`src/rtl/ins_encoder_writer.sv`:
```
// Packs decoded instruction fields into a 32-bit word {op,v2,v1,v0} and writes it
// little-endian into byte-wide program memory, one byte per accepted write.
module ins_encoder_writer #(
  parameter int unsigned       ADDR_W    = 16,
  parameter logic [ADDR_W-1:0] BASE_ADDR = '0
) (
  input  logic              clk,
  input  logic              rst_n,
  input  logic              in_valid,
  output logic              in_ready,
  input  logic [7:0]        op,
  input  logic [7:0]        v2,
  input  logic [7:0]        v1,
  input  logic [7:0]        v0,
  input  logic              addr_load,
  input  logic [ADDR_W-1:0] addr_in,
  output logic              mem_we,
  output logic [ADDR_W-1:0] mem_addr,
  output logic [7:0]        mem_data,
  input  logic              mem_ready,
  output logic              busy,
  output logic [15:0]       ins_count,
  output logic              wrapped
);

  localparam int unsigned BYTE_W = 8;
  localparam int unsigned WORD_W = 32;
  localparam int unsigned IDX_W  = 2;
  localparam int unsigned CNT_W  = 16;
  localparam logic [IDX_W-1:0] LAST_IDX = IDX_W'(3);

  typedef enum logic {
    S_IDLE  = 1'b0,
    S_WRITE = 1'b1
  } state_t;

  state_t              state;
  state_t              state_nxt;
  logic [IDX_W-1:0]    idx;
  logic [IDX_W-1:0]    idx_nxt;
  logic [WORD_W-1:0]   sr;
  logic [ADDR_W-1:0]   ptr;

  logic accept;
  logic byte_done;
  logic last_done;

  assign accept    = in_valid & in_ready;
  assign byte_done = (state == S_WRITE) & mem_ready;
  assign last_done = byte_done & (idx == LAST_IDX);
  assign mem_addr  = ptr;

  // State register: FSM state and byte index within the current word
  always_ff @(posedge clk or negedge rst_n) begin
    if (!rst_n) begin
      state <= S_IDLE;
      idx   <= '0;
    end else begin
      state <= state_nxt;
      idx   <= idx_nxt;
    end
  end

  // Next-state logic: advance on each completed byte, re-arm on overlapped accept
  always_comb begin
    state_nxt = state;
    idx_nxt   = idx;
    case (state)
      S_IDLE: begin
        if (accept) begin
          state_nxt = S_WRITE;
          idx_nxt   = '0;
        end
      end
      S_WRITE: begin
        if (mem_ready) begin
          if (idx == LAST_IDX) begin
            idx_nxt   = '0;
            state_nxt = accept ? S_WRITE : S_IDLE;
          end else begin
            idx_nxt = idx + IDX_W'(1);
          end
        end
      end
      default: begin
        state_nxt = S_IDLE;
        idx_nxt   = '0;
      end
    endcase
  end

  // Output logic: memory strobe/data from state; ready overlaps the last byte
  always_comb begin
    mem_we   = 1'b0;
    busy     = 1'b0;
    mem_data = '0;
    in_ready = 1'b0;
    case (state)
      S_IDLE: begin
        in_ready = rst_n;
      end
      S_WRITE: begin
        mem_we   = 1'b1;
        busy     = 1'b1;
        mem_data = sr[BYTE_W-1:0];
        in_ready = rst_n & (idx == LAST_IDX) & mem_ready;
      end
      default: begin
        in_ready = 1'b0;
      end
    endcase
  end

  // Shift register: load packed word on accept, shift out one byte per completed write
  always_ff @(posedge clk or negedge rst_n) begin
    if (!rst_n) begin
      sr <= '0;
    end else if (accept) begin
      sr <= {op, v2, v1, v0};
    end else if (byte_done) begin
      sr <= {BYTE_W'(0), sr[WORD_W-1:BYTE_W]};
    end
  end

  // Write pointer and sticky wrap flag; loads only take effect while idle
  always_ff @(posedge clk or negedge rst_n) begin
    if (!rst_n) begin
      ptr     <= BASE_ADDR;
      wrapped <= 1'b0;
    end else if ((state == S_IDLE) && addr_load) begin
      ptr     <= addr_in;
      wrapped <= 1'b0;
    end else if (byte_done) begin
      ptr <= ptr + ADDR_W'(1);
      if (ptr == {ADDR_W{1'b1}}) begin
        wrapped <= 1'b1;
      end
    end
  end

  // Completed-instruction counter, free-running wrap
  always_ff @(posedge clk or negedge rst_n) begin
    if (!rst_n) begin
      ins_count <= '0;
    end else if (last_done) begin
      ins_count <= ins_count + CNT_W'(1);
    end
  end

endmodule

```
`config.mk`:
```
export PLATFORM = ihp-sg13g2
export DESIGN_NAME = ins_encoder_writer
export DESIGN_NICKNAME = d
export VERILOG_FILES = /design/src/rtl/ins_encoder_writer.sv
export SDC_FILE = /design/constraint.sdc
export NUM_CORES = 1
export LEC_CHECK = 0
export BUFFER_PORTS_ARGS = -buffer_cell sg13g2_buf_2
export CORE_UTILIZATION = 54
export CTS_BUF_LIST = sg13g2_buf_4 sg13g2_buf_8
export CTS_CLUSTER_DIAMETER = 30
export DETAILED_ROUTE_END_ITERATION = 7
export PLACE_DENSITY = 0.83
export SETUP_SLACK_MARGIN = 0.4
export SYNTH_ARGS = -nofsm -noshare
export SYNTH_HDL_FRONTEND = slang
export SYNTH_SLANG_ARGS = --single-unit
```
`constraint.sdc`:
```
create_clock -name clk -period 1.9 [get_ports clk]
set_clock_uncertainty 0.2 [all_clocks]
set_input_delay 0.19 -clock clk [delete_from_list [all_inputs] [get_ports clk]]
set_output_delay 0.19 -clock clk [all_outputs]
set_load 0.03 [all_outputs]
```
* Word-level counts from Yosys, hierarchy flattened *
Cells that the tools add are included.

storage, ports and cells
  register bits after elaboration = 68
  output and inout port bits = 44
  logic and storage cells = 43

cells by class
  add/subtract/negate cells = 3
  equal/unequal tests = 4
  multiplexer cells = 18
  bitwise operators = 6
  reductions and logical operators = 6

operators by type and width
  operator                                                         number
  32-bit 2-to-1 mux                                                2
  16-bit by 1-bit adder with 16-bit output, second input constant  2
  16-bit 2-to-1 mux                                                2
  16-bit equality test, second input constant                      1
  8-bit 2-to-1 mux                                                 1
  1-bit 2-to-1 mux                                                 7
  2-bit 2-to-1 mux                                                 3
  2-bit nonzero test                                               3
  1-bit bitwise AND                                                5
  2-bit != test, second input constant                             2
  1-bit one-hot mux with 2 select lines                            2
  2-bit one-hot mux with 2 select lines                            1
  2-bit AND reduction                                              2
  2-bit by 1-bit adder with 2-bit output, second input constant    1
  2-bit equality test, second input constant                       1
  1-bit logical AND                                                1
  1-bit NOT                                                        1

* Logic depth before layout (Yosys ltp) *
  word-level depth = 9
  depth in mapped cells = 7

* Least setup slack after synthesis *
No wires, ideal clock.

  path type = reg2reg
  start = register state
  end = register ins_count[15]
  library setup time = 0.126 ns
  arrival = 1.124 ns
  data required time = 1.574 ns
  path slack = 0.450 ns
  cell stages (with the launch flop) = 6
  path buffers = 1
  clock period less this slack = 1.450 ns
  cell sequence = dfrbpq_1 > buf_8 > nand4_1 > nor4_2 > nand4_1 > xnor2_1

on the way
  cells in the longest elaborated chain, start to end = 2

RTL lines
  what                    line  source
  from (decl)             37    state_t state;
  from (signal assigned)  59    state <= state_nxt;
  1-bit bitwise AND       49    assign byte_done = (state == S_WRITE) & mem_ready;
  1-bit bitwise AND       50    assign last_done = byte_done & (idx == LAST_IDX);
  to (signal assigned)    146   ins_count <= ins_count + CNT_W'(1);
  to (decl)               22    output logic [15:0] ins_count,

No other way between the ends.
A chain may end at the register's enable or synchronous reset.

* Worst setup path in the final report *
  start = register ptr[6] (netlist: mem_addr[6])
  end = register ptr[15] (netlist: mem_addr[15])

on the way
  cells in the longest elaborated chain, start to end = 3

RTL lines
  what                                      line  source
  from (decl)                               42    logic [ADDR_W-1:0] ptr;
  from (signal assigned)                    131   ptr <= addr_in;
  from (signal assigned)                    134   ptr <= ptr + ADDR_W'(1);
  16-bit by 1-bit adder with 16-bit output  134
  16-bit 2-to-1 mux                         133   end else if (byte_done) begin
  16-bit 2-to-1 mux                         130   end else if ((state == S_IDLE) && addr_load) begin

No other way between the ends. The select of a mux whose other input is x is not followed.

==> impl_metrics.prom <==
# TYPE chip_impl_metric gauge
chip_impl_metric{name="finalCriticalPeriod",unit="ns"} 1.44
chip_impl_metric{name="fp.coreArea",unit="µm²"} 10700
chip_impl_metric{name="critical_path.max_fanout",unit=""} 6
chip_impl_metric{name="grt_antenna_before_repair",unit=""} 0
chip_impl_metric{name="initial_utilization",unit="%"} 55.7
chip_impl_metric{name="global_route_wire_length_before_repair",unit="mm"} 21.3
chip_impl_info{name="most_frequent_cells_in_the_layout",value="sg13g2_buf_2, sg13g2_dfrbpq_1, sg13g2_nand2_1, sg13g2_dlygate4sd3_1, sg13g2_buf_1"} 1
chip_impl_metric{name="totalPowerFinal",unit="mW"} 5.37
chip_impl_metric{name="postRouteAntennaNets",unit=""} 0
chip_impl_metric{name="grt_util_metal2",unit="%"} 28.1
chip_impl_metric{name="synth_cell_types",unit=""} 24
chip_impl_metric{name="max_slew_margin",unit="%"} 88.1
chip_impl_metric{name="crit_required",unit="ns"} 1.92
chip_impl_metric{name="synth_sequential_area_ratio",unit="%"} 56.0
chip_impl_metric{name="share_seq_of_total_power",unit="%"} 53.0
chip_impl_metric{name="gr_metal3_demand_resource",unit="%"} 12.7
chip_impl_metric{name="drv.max_cap_violation_count",unit=""} 0
chip_impl_metric{name="tritoncts_num_sinks",unit=""} 68
chip_impl_info{name="final_common_cell",value="sg13g2_buf_2"} 1
chip_impl_metric{name="comb_power_share",unit="%"} 27.1
chip_impl_metric{name="first_pass_detailed_route_iteration_total",unit=""} 4
chip_impl_metric{name="yosys_register_bits",unit=""} 68
chip_impl_metric{name="static-leakage-power",unit="nW"} 216
chip_impl_metric{name="clockPowerShare",unit="%"} 19.9
chip_impl_metric{name="post_synthesis_cell_area",unit="µm²"} 5950
chip_impl_metric{name="p_int",unit="mW"} 3.84
chip_impl_metric{name="grt_usage",unit="%"} 9.80
chip_impl_metric{name="fraction_of_final_layout_cells_with_drive_strength_greater_than_1",unit="%"} 23.4
chip_impl_metric{name="cts.htree.levels",unit=""} 4
chip_impl_metric{name="dp_hpwl",unit="mm"} 9.23
chip_impl_metric{name="floorplan.rows",unit=""} 27
chip_impl_metric{name="globalRoute.totalOverflow",unit=""} 0
chip_impl_metric{name="io_buffer_count",unit=""} 96
chip_impl_metric{name="cellPowerDensity",unit="nW/µm²"} 635
chip_impl_metric{name="maximum_number_of_pins_on_one_net_before_global_route_repair",unit=""} 17
chip_impl_metric{name="fmax",unit="GHz"} 0.694
chip_impl_info{name="ctsRootBufferMaster",value="sg13g2_buf_4"} 1
chip_impl_metric{name="grt_pass1_vias",unit=""} 3161
chip_impl_metric{name="timing.hold.ws",unit="ns"} -0.000417
chip_impl_metric{name="final.period_utilization",unit="%"} 75.8
chip_impl_metric{name="worst_setup_hold_path_clk_slew",unit="ns"} 0.03
chip_impl_metric{name="fill_cells",unit=""} 408
chip_impl_metric{name="max_slew.worst_pin.slew",unit="ns"} 0.298
chip_impl_info{name="hold_path.class",value="in2reg"} 1
chip_impl_metric{name="num_io_pins",unit=""} 97
chip_impl_metric{name="final-setup-viol-count",unit=""} 0
chip_impl_metric{name="p_sw_share",unit="%"} 28.5
chip_impl_metric{name="route.detailed.vias_per_inst",unit=""} 5.92
chip_impl_metric{name="power_switching",unit="mW"} 1.53
chip_impl_metric{name="worst_ep_arrival_time",unit="ns"} 1.46
chip_impl_metric{name="die_width",unit="µm"} 140
chip_impl_metric{name="timing.setup.tns",unit="ns"} 0
chip_impl_metric{name="totalWireLength",unit="mm"} 13.9
chip_impl_info{name="setup.worst_path.end_class",value="flip-flop"} 1
chip_impl_info{name="most_crowded_layer_gr",value="Metal2"} 1
chip_impl_info{name="synth-main-ff-cell",value="sg13g2_dfrbpq_1"} 1
chip_impl_metric{name="syn-instance-count",unit=""} 354
chip_impl_metric{name="syn2layout_area_growth",unit="%"} 41.9
chip_impl_metric{name="dpl.cell_count",unit=""} 469
chip_impl_metric{name="synth.avg_cell_area",unit="µm²"} 16.8
chip_impl_metric{name="vdd_drop_max",unit="µV"} 5360
chip_impl_metric{name="grtUsagemetal4",unit="%"} 0.452
chip_impl_metric{name="hold_viol_final",unit=""} 1
chip_impl_metric{name="insertion_delay",unit="ns"} 0.33
chip_impl_metric{name="number_of_max_fanout_violations_in_the_final_report",unit=""} 1
chip_impl_metric{name="yosysWarnings",unit=""} 1
chip_impl_info{name="violations",value="negative hold slack, max-fanout violations"} 1
chip_impl_info{name="worstSetupStartpointType",value="flip-flop"} 1
chip_impl_metric{name="nets",unit=""} 607
chip_impl_metric{name="post_layout_nonfiller_instances",unit=""} 564
chip_impl_info{name="status",value="finished, violations left"} 1
chip_impl_metric{name="n_tap_cell",unit=""} 0
chip_impl_metric{name="die-height",unit="µm"} 140
chip_impl_metric{name="drt-initial-drc-count",unit=""} 262
chip_impl_metric{name="detailed_route_drc_error_count",unit=""} 0
chip_impl_metric{name="drt-wirelength-per-cell",unit="µm"} 24.6
chip_impl_info{name="worstSetupPathType",value="reg2reg"} 1
chip_impl_metric{name="syn_nets",unit=""} 407
chip_impl_metric{name="globalplace.congestion",unit=""} 0.500
chip_impl_metric{name="antennaDiodeCount",unit=""} 0
chip_impl_info{name="grt_setup_unrepaired",value="no"} 1
chip_impl_metric{name="routed-via-count",unit=""} 3341
chip_impl_metric{name="final_max_slew_viol_count",unit=""} 0
chip_impl_metric{name="cts_max_path_buffers",unit=""} 2
chip_impl_info{name="cts_tree",value="built"} 1
chip_impl_metric{name="fp.dieArea",unit="µm²"} 19600
chip_impl_metric{name="number_of_buffers_created_by_cts",unit=""} 17
## power groups by stage
| stage | logic (mW) | registers, mW | clock network, mW |
|---|---|---|---|
| after floorplan | 0.679 | 2.97 | 0 |
| after global placement | 1.26 | 2.82 | 0 |
| after detailed placement | 1.29 | 2.84 | 0 |
| after CTS | 1.38 | 2.83 | 1.07 |
| after global routing | 1.57 | 2.89 | 1.14 |
| final | 1.45 | 2.84 | 1.07 |
## area by class of cell
class                           count  area, µm²  share of cell area, %
Clock inverter                     12       65.3                  0.773
Timing Repair Buffer              202       2160                   25.6
Inverter                            6       32.7                  0.387
Sequential cell                    68       3330                   39.5
Multi-Input combinational cell    259       2460                   29.2
Clock buffer                       17        392                   4.64
## registers in the layout (all words and copies together), names as in the netlist
signal	count
wrapped	1
state	1
sr	32
ins_count	16
idx	2
mem_addr	16
## layer usage
metal	wire, µm	part of all wire, %
Metal2	7670	55
Metal3	5180	37
Metal4	1000	7.2
Metal5	0	0
## final timing paths
kind,from,to,slack (ns),cells past startpoint
setup / recovery,mem_addr[6]$_DFFE_PN0P_,mem_addr[15]$_DFFE_PN0P_,0.46,5
hold / removal,mem_ready,state$_DFF_PN0_,-0.0004,4
setup reg to reg,mem_addr[6]$_DFFE_PN0P_,mem_addr[15]$_DFFE_PN0P_,0.46,5
hold reg to reg,ins_count[15]$_DFFE_PN0P_,ins_count[15]$_DFFE_PN0P_,0.09,1
max in group asynchronous,rst_n,mem_addr[13]$_DFFE_PN0P_,0.56,5
min in group asynchronous,rst_n,sr[20]$_DFFE_PN0P_,0.25,2
## critical path, stage by stage, from the launching register on
cell and delay [ns]:
sg13g2_dfrbpq_1 0.24, sg13g2_nand4_1 0.23, sg13g2_buf_2 0.15, sg13g2_nor4_2 0.26
sg13g2_nand4_1 0.18, sg13g2_nand3_1 0.06
## synthesized netlist by cell type (3+ instances only)
cell,instances,area share (%)
sg13g2_xnor2_1,21,5.1
sg13g2_and2_1,37,5.6
sg13g2_buf_1,19,2.3
sg13g2_a21oi_1,30,4.6
sg13g2_xor2_1,3,0.73
sg13g2_nor3_1,10,1.5
sg13g2_dfrbpq_1,68,56
sg13g2_nand3_1,13,2.0
sg13g2_nand4_1,12,2.2
sg13g2_inv_1,6,0.55
sg13g2_nor4_1,7,1.3
sg13g2_nand2_1,65,7.9
sg13g2_o21ai_1,43,6.6
sg13g2_nor2_1,8,0.98
## what timing repair did
item,CTS,global route
endpoints found under the hold margin,53,0
resized for setup,2,8
hold buffers,53,0
pin swaps,1,4
setup buffers,5,8
endpoints found under the setup margin,15,30
## through the flow
stage	hold WS [ns]	cell area, µm²	utilization [%]	worst slack [ns]
finish	-0.000417	8450	79.1	0.460
global route	-0.00133	8450	79.1	0.388
CTS	0.000617	8350	78.2	0.440
floorplan	0.0711	5950	-	0.450
global placement	0.0711	6960	65.2	0.288
detailed placement	0.0855	6960	65.2	0.195
## logic make-up (layout without fill, tap and decap cells)
group / count (synthesis) / in the layout / share of synthesized area, %
flip-flops: 68 / 68 / 56.0
XOR/XNOR: 24 / 24 / 5.85
buffers and inverters: 27 / 237 / 3.41
AND/OR/NAND/NOR: 159 / 159 / 23.1
AO/OA/AOI/OAI: 76 / 76 / 11.7
(Power assumes the default switching activity.)
